## config.mk

```make
export PLATFORM = ihp-sg13g2
export DESIGN_NAME = fifo_rd_skid
export DESIGN_NICKNAME = d
export VERILOG_FILES = /design/src/rtl/fifo_rd_skid.sv
export SDC_FILE = /design/constraint.sdc
export NUM_CORES = 1
export LEC_CHECK = 0
export ABC_CLOCK_PERIOD_IN_PS = 2800
export BUFFER_PORTS_ARGS = -buffer_cell sg13g2_buf_2
export CORE_MARGIN = 35
export CORE_UTILIZATION = 38
export DETAILED_ROUTE_END_ITERATION = 7
export PLACE_DENSITY = 0.6
export SKIP_LAST_GASP = 1
export SLEW_MARGIN = 5
export SYNTH_ARGS = -nofsm -noshare
export SYNTH_HDL_FRONTEND = slang
export SYNTH_SLANG_ARGS = --single-unit
```

## constraint.sdc

```tcl
create_clock -name clk -period 2.8 [get_ports clk]
set_input_delay 0.28 -clock clk [delete_from_list [all_inputs] [get_ports clk]]
set_output_delay 0.28 -clock clk [all_outputs]
set_load 0.005 [all_outputs]
```

## src/rtl/fifo_rd_skid.sv

```systemverilog
// rtl/fifo_rd_skid.sv - FIFO read-side adapter feeding a registered 2-entry valid/ready stream
// Define FIFO_RD_FLUSH_EN to add the flush port (discard buffered and queued words).
module fifo_rd_skid #(
  parameter int DWIDTH = 32
) (
  input  logic              clk,
  input  logic              rst_n,
  input  logic [DWIDTH-1:0] fifo_outData,
  input  logic              fifo_empty,
  output logic              single_pop,
  output logic              out_valid,
  input  logic              out_ready,
  output logic [DWIDTH-1:0] out_data
`ifdef FIFO_RD_FLUSH_EN
  ,
  input  logic              flush
`endif
);

  localparam logic [1:0] EMPTY = 2'd0;
  localparam logic [1:0] ONE   = 2'd1;
  localparam logic [1:0] TWO   = 2'd2;

  logic [1:0]        cnt;
  logic [DWIDTH-1:0] slot0;
  logic [DWIDTH-1:0] slot1;
  logic              flush_act;
  logic              consume;

`ifdef FIFO_RD_FLUSH_EN
  assign flush_act = flush;
`else
  assign flush_act = 1'b0;
`endif

  // Pop depends only on registered occupancy and fifo_empty, never on out_ready.
  assign single_pop = !fifo_empty && (flush_act || (cnt != TWO));
  assign out_valid  = (cnt != EMPTY) && !flush_act;
  assign consume    = out_valid && out_ready;
  assign out_data   = slot0;

  always_ff @(posedge clk or negedge rst_n) begin
    if (!rst_n) begin
      cnt   <= EMPTY;
      slot0 <= '0;
      slot1 <= '0;
    end else if (flush_act) begin
      cnt <= EMPTY;
    end else begin
      case (cnt)
        EMPTY: begin
          if (single_pop) begin
            cnt   <= ONE;
            slot0 <= fifo_outData;
          end
        end
        ONE: begin
          if (single_pop && !consume) begin
            cnt   <= TWO;
            slot1 <= fifo_outData;
          end else if (single_pop && consume) begin
            slot0 <= fifo_outData;
          end else if (consume) begin
            cnt <= EMPTY;
          end
        end
        TWO: begin
          if (consume) begin
            cnt   <= ONE;
            slot0 <= slot1;
          end
        end
        default: cnt <= EMPTY;
      endcase
    end
  end

endmodule

```

# Yosys cells after proc, flatten, opt, wreduce, memory -nomap -nowiden
# Cells that the tools add are included.
[word_totals]
reg_bits = 66
output_inout_bits = 34
wordCells = 35
in_bits = 36
[classes]
n_eq_ne = 9
reduce_logical = 12
n_mux = 11
[ops]
columns = ["op", "count"]
rows = [
  ["2-to-1 mux 32 bit", 4],
  ["one-hot mux 32 bit (3 select lines)", 1],
  ["2-to-1 mux 2 bit", 5],
  ["!= test 2 bit, second input constant", 5],
  ["!= test 3 bit, second input constant", 2],
  ["one-hot mux 2 bit (3 select lines)", 1],
  ["AND reduction 5 bit", 1],
  ["logical AND 1 bit", 4],
  ["AND reduction 4 bit", 1],
  ["nonzero test 3 bit", 1],
  ["equality test 2 x 1 -> 1 bit, second input constant", 1],
  ["equality test 2 bit, second input constant", 1],
  ["zero test 1 bit", 2],
  ["zero test 2 bit", 1],
  ["AND reduction 2 bit", 1],
  ["nonzero test 2 bit", 1],
]

# Logic depth before layout (Yosys ltp)
# Gate-level depths: netlist of the first run.
[logic_depth]
depth_word = 6
mapped_depth = 5
depth_no_buf = 3

# Worst setup path before layout of the first run
# Ideal clock, no wire load.
[synth_path]
kind = "input to register"
start = "input out_ready"
end = "register slot0[0] (netlist: out_data[0])"
stages = 5
path_slack_ns = 1.843
setup_time_ns = 0.122
arrival_time_ns = 0.835
required_time_ns = 2.678
path_buffers = 2
cell_sequence = "nand2b_1 -> a22oi_1 -> buf_8 -> buf_16 -> mux2_1"
[synth_via]
elab_chain_len = 5
elab_cells_between_ends = 8
classes_between = "3 x eq/ne; 5 x reduce/logical"
[synth_rtl]
columns = ["element", "line_no", "text"]
rows = [
  ["start, declared", "12", "input logic out_ready,"],
  ["logical AND 1 bit (*)", "39", "assign consume = out_valid && out_ready;"],
  ["zero test 1 bit", "58", "if (single_pop && !consume) begin"],
  ["logical AND 1 bit", "58", ""],
  ["!= test 2 bit (no line)", "-", ""],
  ["AND reduction 5 bit (no line) (*)", "-", ""],
  ["end signal, assigned", "54", "slot0 <= fifo_outData;"],
  ["end signal, assigned", "62", "slot0 <= fifo_outData;"],
  ["end signal, assigned", "70", "slot0 <= slot1;"],
  ["end, declared", "25", "logic [DWIDTH-1:0] slot0;"],
]
# Every way passes the cells marked *; elsewhere a longest branch is shown, timed or not.
# A chain may end at the register's enable or synchronous reset.

# Worst setup path in the final report of the first run
[layout_path]
start = "register cnt[0]"
end = "register slot0[30] (netlist: out_data[30])"
[layout_via]
elab_chain_len = 6
elab_cells_between_ends = 17
classes_between = "7 x eq/ne; 1 x mux; 9 x reduce/logical"
[layout_rtl]
columns = ["element", "line_no", "text"]
rows = [
  ["start, declared", "24", "logic [1:0] cnt;"],
  ["start signal, assigned", "44", "cnt <= EMPTY;"],
  ["start signal, assigned", "48", "cnt <= EMPTY;"],
  ["start signal, assigned", "53", "cnt <= ONE;"],
  ["nonzero test 2 bit", "38", "assign out_valid = (cnt != EMPTY) && !flush_act;"],
  ["logical AND 1 bit", "39", ""],
  ["zero test 1 bit", "58", ""],
  ["logical AND 1 bit", "58", ""],
  ["!= test 2 bit (no line)", "-", ""],
  ["AND reduction 5 bit (no line)", "-", ""],
]
# Parallel ways exist; a longest one is shown, timed or not.

==> results.cfg, run 1 <==
[sta]
rsz0062_at_grt = false
fin_skew_ns = 0.002860
maxSlewViolCount = 0
fanout_violations = 1
finalSetupViolCount = 0
worst_pin_slew_ns = 0.3456
tns_ns = 0
max_freq_mhz = 694.7
post-route-period-util = 0.5141
fin_crit_ns = 1.439
fin_ws_ns = 1.361
finalHoldViolCount = 0
slew_headroom = 0.8622

[detailed_routing]
wirelength_mm = 10.22
avgRoutedWirePerCell_um = 34.30
viasPerCell = 5.832
drtIter0Drc = 41
antenna_left = 0
metal3_length_mm = 4.833
routed-via-count = 1738
drc_errors = 0
firstDrtPassIters = 4
route.metal4.wl_um = 42
wl_metal2_mm = 5.347

[worst_setup_path]
crit_type = flop to flop
crit_family = buffers and inverters
cpMaxStageDelayCell = a22oi_1
worstPathCellList = nand2b_1, a22oi_1, buf_1, buf_1, mux2_1
path_max_fanout = 8
reg2regPathDepth = 5
worst-path-buf-inv = 2
path_depth = 5
end_kind = flop
timing.rr.start = cnt[0]
cp_data_required_time_ns = 3.01
rrSetupSlack_ns = 1.36
max_stage_delay_ns = 0.28
arrival_ns = 1.65
cp-start-kind = flop
r2r_end = out_data[30]
cpMostUsedCell = buf_1
crit_path_start = cnt[0]

[cts]
cts_resized = 0
htreeDepth = 4
clock_sinks = 66
cts_setup_buffers = 0
cts-root-buf = buf_4
clk_latency_ns = 0.33
postCtsHoldBufs = 0
clkTransAtPathRegs_ns = 0.03
clock_path_buffers = 2
cts_tree = done
cts_buffers = 17

[floorplan]
ios = 70
taps = 0
core-area_um2 = 13440
initial_utilization = 0.3997
die_h_um = 188.9
fp-row-count = 30
die_w_um = 188.9
die-area_um2 = 35690

[synthesis]
synth_cell_types = 18
syn_inst = 187
ys_warn_count = 1
syn-num-nets = 223
ys_ff_latch = 66
ys_seq_area_frac = 0.6016
netlist_area_um2 = 5374
syn_area_per_cell_um2 = 28.74

[place]
dp_slack_ns = 1.218
hpwl_mm = 8.161
io_buffers = 69
place_area_um2 = 5902
gp_congestion = 0.5271

[power]
pwr_density_cell_nw_per_um2 = 497.9
clkPwrFrac = 0.228
combPwrFrac = 0.171
internal-power_w = 0.002586
swShare = 0.1846
vdd_drop_max_mv = 4.407
seqPwrFrac = 0.601
p_leak_nw = 486.1
switching_power_w = 0.0005853

[worst_hold_path]
hold_class = input port to flop
hp-start = out_ready
whs_path_depth = 2
hold_end = cnt[1]

[global_routing]
grt_pass1_wl_mm = 15.19
grt_pass1_vias = 2025
antenna_found_initial = 0
grt_overflow_total = 0
grt_usage = 0.03981
grt_max_degree = 17

[run_status]
violations = fanout limit
status = finished, violations left

[final_layout]
drive_gt1_frac = 0.3054
syn2layout_area_growth_pct = 18.53
nNetsFinal = 322
multiInputGateArea_um2 = 1876
num_antenna_cells = 0
stdcell_area_um2 = 6370
seqCellArea_um2 = 3233
fill_cells = 771

[job]
cap_viol_max_count = 0
-- synthesized netlist by cell type --
| library cell | number | area (um^2) |
|---|---|---|
| dfrbpq_1 | 66 | 3233 |
| nor2_2 | 1 | 10.89 |
| o21ai_1 | 1 | 9.072 |
| buf_8 | 1 | 23.59 |
| nand3b_1 | 1 | 12.70 |
| nand2b_1 | 2 | 18.14 |
| buf_4 | 6 | 87.09 |
| buf_2 | 2 | 18.14 |
| xnor2_1 | 1 | 14.52 |
| nand2_1 | 1 | 7.258 |
| nor2_1 | 2 | 14.52 |
| or2_2 | 1 | 10.89 |
| buf_16 | 3 | 136.1 |
| a21oi_1 | 1 | 9.072 |
| mux2_2 | 2 | 39.92 |
| a22oi_1 | 1 | 10.85 |
| mux2_1 | 94 | 1706 |
| nor2b_2 | 1 | 12.70 |
-- final cells by class --
| type | count | share of cell area |
|---|---|---|
| clock inverter | 14 | 0.01196 |
| clock buffer | 17 | 0.06152 |
| timing repair buffer | 92 | 0.1245 |
| sequential | 66 | 0.5075 |
| multi-input combinational | 109 | 0.2945 |
-- power by group through the flow --
stage / Sequential [W] / Combinational [W] / Clock (W)
finish: 0.00191 / 0.000543 / 0.000722
global route: 0.00194 / 0.000606 / 0.000774
CTS: 0.00191 / 0.000569 / 0.000737
detailed placement: 0.00192 / 0.000567 / 0
global placement: 0.00192 / 0.000558 / 0
floorplan: 0.00189 / 0.000366 / 0
-- metal layers --
metal   part of all wire  vias to the layer above  global-route usage
Metal1                 -                      927                   -
Metal2              0.52                      803             0.09524
Metal3              0.47                        8             0.06659
Metal4            0.0041                        0                   0
Metal5                 0                        -                   0
-- worst max-delay path by stage --
stage / endpoint
after floorplan: out_data[0]
after global placement: slot1[11]
after detailed placement: out_data[14]
after CTS: out_data[30]
after global routing: out_data[18]
final: out_data[30]
-- kinds of logic (layout without fill, tap and decap cells) --
family                    after synthesis  after routing  synth area share
DFF                                    66             66            0.6016
and+or+nand+nor                         9              9           0.01621
buffers and inverters                  12            123           0.04929
xor gates and xnor gates                1              1          0.002701
AOI/OAI and AO/OA                       3              3          0.005395
muxes                                  96             96            0.3248
-- cell usage in the layout, fill, tap and decap left out --
| cell | Yosys | final |
|---|---|---|
| nand3b_1 | 1 | 1 |
| nor2_2 | 1 | 1 |
| nor2b_2 | 1 | 1 |
| xnor2_1 | 1 | 1 |
| nor2_1 | 2 | 2 |
| nand2b_1 | 2 | 2 |
| inv_1 | 0 | 14 |
| a22oi_1 | 1 | 1 |
| nand2_1 | 1 | 1 |
| mux2_1 | 94 | 94 |
| mux2_2 | 2 | 2 |
| dfrbpq_1 | 66 | 66 |
| buf_8 | 1 | 16 |
| buf_2 | 2 | 69 |
| o21ai_1 | 1 | 1 |
| or2_2 | 1 | 1 |
| buf_1 | 0 | 23 |
| buf_4 | 6 | 1 |
| a21oi_1 | 1 | 1 |
-- metrics by stage --
step / instances / power, W / hold WS (ns) / utilization
finish: 298 / 0.003172 / 0.09547 / 0.4738
global route: 298 / 0.003320 / 0.08795 / 0.4738
CTS: 298 / 0.003218 / 0.08073 / 0.4738
detailed placement: 267 / 0.002487 / 0.3093 / 0.4390
global placement: 267 / 0.002473 / 0.3082 / 0.4390
floorplan: 187 / 0.002256 / 0.2988 / -
-- state kept, by name (all words and copies together) (netlist names) --
signal and flops:
slot1 32, cnt 2, out_data 32
-- worst register-to-register path, delay by kind of cell (launching register included) --
family | cells | stage delay [ns]
flip-flops | 1 | 0.24
AO/OA/AOI/OAI | 1 | 0.28
buffers and inverters | 2 | 0.48
multiplexers | 1 | 0.21
AND/OR/NAND/NOR | 1 | 0.11
Power figures use the tool's default switching activity.
==> run 2: changes to the inputs <==
Settings changed: ABC_CLOCK_PERIOD_IN_PS 2800 to 1300, PLACE_DENSITY 0.6 to 0.62.
Clock period 2.8 ns to 1.3 ns, I/O delays scaled along.
==> run 2 against run 1 <==
  * The run still ends with fanout limit unresolved
  * Die area stayed put
  * Routed wire length up 1.8%
  * Total power increased by 120%
  * Clock power rose by 110%
  * Count of clock-buffer cells in the layout is the same
  * Non-clock buffer count grew 43
  * Worst hold slack lost 0.079 ns
  * Core utilization up 4.9 points
  * Worst setup slack worse by 1.2 ns
  * Critical endpoint is now out_data[0]
  * Highest routed layer unchanged
==> results.cfg, run 2 (synthesis gave the netlist of run 1 again) <==
[detailed_routing]
wirelength_mm = 10.40
avgRoutedWirePerCell_um = 30.51
drc_errors = 0
drtIter0Drc = 47
firstDrtPassIters = 4
antenna_left = 0
routed-via-count = 1861
viasPerCell = 5.457

[cts]
cts_resized = 0
cts_tree = done
clkTransAtPathRegs_ns = 0.03
clock_path_buffers = 2
clk_latency_ns = 0.34
htreeDepth = 4
cts_buffers = 17
clock_sinks = 66
cts-root-buf = buf_4

[worst_hold_path]
hold_end = slot1[30]
hold_class = input port to flop
hp-start = fifo_outData[30]
whs_path_depth = 2

[floorplan]
fp-row-count = 30
ios = 70
core-area_um2 = 13440
die_w_um = 188.9
die_h_um = 188.9
die-area_um2 = 35690
initial_utilization = 0.3997
taps = 0

[sta]
fin_crit_ns = 1.162
post-route-period-util = 0.8940
rsz0062_at_grt = false
maxSlewViolCount = 0
finalSetupViolCount = 0
slew_headroom = 0.9004
fanout_violations = 1
worst_pin_slew_ns = 0.2498
fin_skew_ns = 0.006762
fin_ws_ns = 0.1378
tns_ns = 0
max_freq_mhz = 860.4
hold_ws_ns = 0.01690
finalHoldViolCount = 0

[final_layout]
syn2layout_area_growth_pct = 30.69
nNetsFinal = 365
drive_gt1_frac = 0.3079
mostFrequentLayoutCell = mux2_1
num_antenna_cells = 0
most-common-layout-cells = mux2_1 (94), buf_2 (80), dfrbpq_1 (66)

[power]
p_leak_nw = 461.4
vdd_drop_max_mv = 8.437
p_total_w = 0.006913
pwr_density_cell_nw_per_um2 = 984.3

[worst_setup_path]
cpMostUsedCell = buf_2
cp-start-kind = input port
end_kind = flop
path_max_fanout = 8
crit_family = buffers and inverters
reg2regPathDepth = 5
rrSetupSlack_ns = 0.15
cp_data_required_time_ns = 1.51
r2r_end = out_data[0]
timing.rr.start = cnt[0]
worstPathCellList = dlygate4sd3_1, buf_2, nand2b_1, a22oi_1, buf_2, buf_2, mux2_1
arrival_ns = 1.38
max_stage_delay_ns = 0.36
cpMaxStageDelayCell = dlygate4sd3_1
worst-path-buf-inv = 4
crit_type = input port to flop

[place]
gp_congestion = 0.5215
dp_slack_ns = 0.1703
io_buffers = 69
hpwl_mm = 7.963

[global_routing]
grt_max_degree = 17
grt_pass1_wl_mm = 15.52
grt_pass1_vias = 2159
grt_usage = 0.04029
grt_overflow_total = 0
antenna_found_initial = 0

[job]
cap_viol_max_count = 0

[run_status]
violations = fanout limit
status = finished, violations left
[run 2: worst max-delay path by stage]
stage	startpoint	endpoint	slack, ns	cells after the start
after floorplan	cnt[0]	out_data[0]	0.39	5
after global placement	out_ready	out_data[5]	0.21	6
after detailed placement	cnt[0]	out_data[0]	0.17	5
after CTS	out_ready	out_data[0]	0.15	7
after global routing	cnt[0]	out_data[0]	0.10	5
final	out_ready	out_data[0]	0.14	7
[run 2: cell type report]
type / count / area (um^2)
timing repair buffer: 135 / 1446
multi-input combinational: 109 / 1876
clock inverter: 14 / 76.20
sequential: 66 / 3233
fill: 718 / 6421
clock buffer: 17 / 391.9
[run 2: timing repair]
action	4_1_cts	5_1_grt
hold endpoints to repair	34	1
hold buffers	32	1
setup buffers	0	0
[run 2: worst reg2reg max path, stage delays in order (launching register included)]
cell      delay (ns)
dfrbpq_1        0.24
nand2b_1        0.12
a22oi_1         0.14
buf_2           0.17
buf_2           0.18
mux2_1          0.19
[run 2: power by group]
group	total, W	internal, W	switching [W]
sequential	0.00410	0.00384	0.000256
clock	0.00155	0.000959	0.000592
combinational	0.00127	0.000848	0.000420
[run 2: routing by layer]
metal	track usage	wire length, um	vias up
Metal5	0	0	-
Metal4	0	16	0
Metal3	0.07263	5012	6
Metal2	0.08983	5375	836
Metal1	-	-	1019
[run 2: stage by stage]
stage / util / area, um^2 / instances
5_1_grt: 0.5224 / 7024 / 341
3_3_place_gp: 0.4475 / 6017 / 277
3_5_place_dp: 0.4475 / 6017 / 277
2_1_floorplan: - / 5374 / 187
6_report: 0.5224 / 7024 / 341
4_1_cts: 0.5212 / 7007 / 340
==> run 3: changes to the inputs <==
Settings changed: ABC_AREA set to 1, SETUP_SLACK_MARGIN set to 0.2.
==> run 3 against run 2 <==
  * Critical endpoint is now out_data[6]
  * Register-to-register slack improved by 0.14 ns
  * Area after synthesis is 8.2% higher
  * Largest cell class unchanged
  * Count of clock-buffer cells in the layout did not move
  * Non-clock buffer count is 26 higher
  * The run still ends with fanout limit unresolved
  * Clock power about the same
  * Sequential share of layout area shrank 3.8 points
  * Sequential power shrank 3%
  * Critical path type is now flop to flop
  * Cell area grew 9.2%
  * Routed wire length is 23% higher
  * Final cell count grew 66%
  * Via count grew 55%
==> results.cfg, run 3 <==
[run_status]
status = finished, violations left
violations = fanout limit

[final_layout]
nNetsFinal = 590
drive_gt1_frac = 0.1890
num_antenna_cells = 0
most-common-layout-cells = nand2_1 (195), buf_2 (77), dfrbpq_1 (64)
syn2layout_area_growth_pct = 31.92
finalNonFillerCells = 566
mostFrequentLayoutCell = nand2_1

[floorplan]
die_w_um = 193.7
fp-row-count = 31
initial_utilization = 0.4023
taps = 0
die-area_um2 = 37520
die_h_um = 193.7
core-area_um2 = 14460
ios = 70

[synthesis]
dominantRegCellSynth = dfrbpq_1
ys_warn_count = 1
yosys-top-cells-area = dfrbpq_1 (56%), nand2_1 (24%), nand3_1 (5.1%)
synth_area_leader_cell = dfrbpq_1
ys_ff_latch = 66
syn_inst = 397
synth.most_common_cell = nand2_1
synth_cell_types = 13
ys_seq_area_frac = 0.5560
ys_top_cells_by_count = nand2_1 (195), dfrbpq_1 (66), inv_1 (36)
syn-num-nets = 433
synth_top_area_share = 0.5560
syn_area_per_cell_um2 = 14.65
netlist_area_um2 = 5815

[sta]
finalSetupViolCount = 0
fanout_violations = 1
max_freq_mhz = 987.8
finalHoldViolCount = 0
fin_crit_ns = 1.012
rsz0062_at_grt = false
fin_skew_ns = 0.002558
slew_headroom = 0.8995
worst_pin_slew_ns = 0.2519
tns_ns = 0
post-route-period-util = 0.7788
maxSlewViolCount = 0

[worst_hold_path]
whs_path_depth = 3
hold_class = input port to flop
hp-start = fifo_outData[16]
hold_end = slot1[16]

[power]
switching_power_w = 0.001479
swShare = 0.2191
pwr_density_cell_nw_per_um2 = 879.6
clkPwrFrac = 0.230
vdd_drop_max_mv = 27.74
seqPwrFrac = 0.592
combPwrFrac = 0.178
internal-power_w = 0.005269
p_leak_nw = 474.2

[worst_setup_path]
cp-start-kind = flop
cp_data_required_time_ns = 1.52
crit_type = flop to flop
timing.rr.start = cnt[1]
path_max_fanout = 8
reg2regPathDepth = 6
rrSetupSlack_ns = 0.29
r2r_end = out_data[6]
end_kind = flop
arrival_ns = 1.23

[detailed_routing]
route.metal4.wl_um = 99
metal3_length_mm = 5.347
drtIter0Drc = 116
viasPerCell = 5.099
avgRoutedWirePerCell_um = 22.64
antenna_left = 0
wl_metal2_mm = 7.368
drc_errors = 0
highest-signal-layer = Metal4
wirelength_mm = 12.82
routed-via-count = 2886
firstDrtPassIters = 4

[cts]
htreeDepth = 4
clock_sinks = 66
clk_latency_ns = 0.33
clock_path_buffers = 2
cts_tree = done
cts-root-buf = buf_4
cts_buffers = 17
clkTransAtPathRegs_ns = 0.03

[place]
gp_congestion = 0.5046
dp.cells = 498
io_buffers = 69
hpwl_mm = 9.954

[global_routing]
grt_usage = 0.04654
grt_pass1_vias = 3002
grt_pass1_wl_mm = 19.56
grt_max_degree = 17
antenna_found_initial = 0
grt_overflow_total = 0

[job]
cap_viol_max_count = 0
-- run 3: how the worst max path moves through the flow --
stage                       from           end
after floorplan           cnt[1]   out_data[0]
after global placement    cnt[0]  out_data[10]
after detailed placement  cnt[1]     slot1[27]
after CTS                 cnt[1]  out_data[11]
after global routing      cnt[0]  out_data[11]
final                     cnt[1]   out_data[6]
-- run 3: area by class of cell --
cell class	instances	area (um^2)
Fill cell	823	6784
Sequential cell	66	3237
Multi-Input combinational cell	271	2108
Timing Repair Buffer	161	1655
Clock buffer	17	391.9
Inverter	37	203.2
Clock inverter	14	76.20
-- run 3: stage by stage --
step	util	instance area (um^2)	hold WS [ns]	worst slack, ns	power, W
floorplan	-	5815	0.2126	0.4696	0.004576
global placement	0.4570	6606	0.2741	0.2584	0.005138
detailed placement	0.4575	6613	0.2776	0.1765	0.005182
CTS	0.5262	7606	0.007296	0.2066	0.006810
global route	0.5307	7671	0.01024	0.1973	0.007127
finish	0.5307	7671	0.02878	0.2876	0.006748
-- run 3: repair_timing --
item	4_1_cts	5_1_grt
hold endpoints to repair	32	1
hold buffers	32	1
resized for setup	1	7
setup buffers	0	4
endpoints found under the setup margin	4	39
pin swaps	0	2
-- run 3: cell families (layout without fill, tap and decap cells) --
kind of cell    count (synthesis)  after routing  share of synthesized area
simple gates                  238            238                     0.3111
compound gates                 33             33                    0.05148
flops                          66             66                     0.5560
buf+inv                        60            229                    0.08144
-- run 3: routing by layer --
layer / track usage / vias up
Metal3: 0.07087 / 17
Metal5: 0 / -
Metal2: 0.1204 / 1262
Metal4: 0 / 0
Metal1: - / 1607
-- run 3: power groups by stage --
stage / Clock (W) / Combinational (W) / Sequential [W]
after CTS: 0.00158 / 0.00123 / 0.00400
after global placement: 0 / 0.00114 / 0.00400
after global routing: 0.00169 / 0.00139 / 0.00405
final: 0.00155 / 0.00120 / 0.00399
after floorplan: 0 / 0.000618 / 0.00396
after detailed placement: 0 / 0.00116 / 0.00402
-- run 3: critical path, stage by stage, from the launching register on --
cell      delay (ns)
dfrbpq_2        0.23
buf_1           0.19
buf_1           0.21
nand3_1         0.13
nand2_1         0.06
nand2_1         0.05
nand2_1         0.03
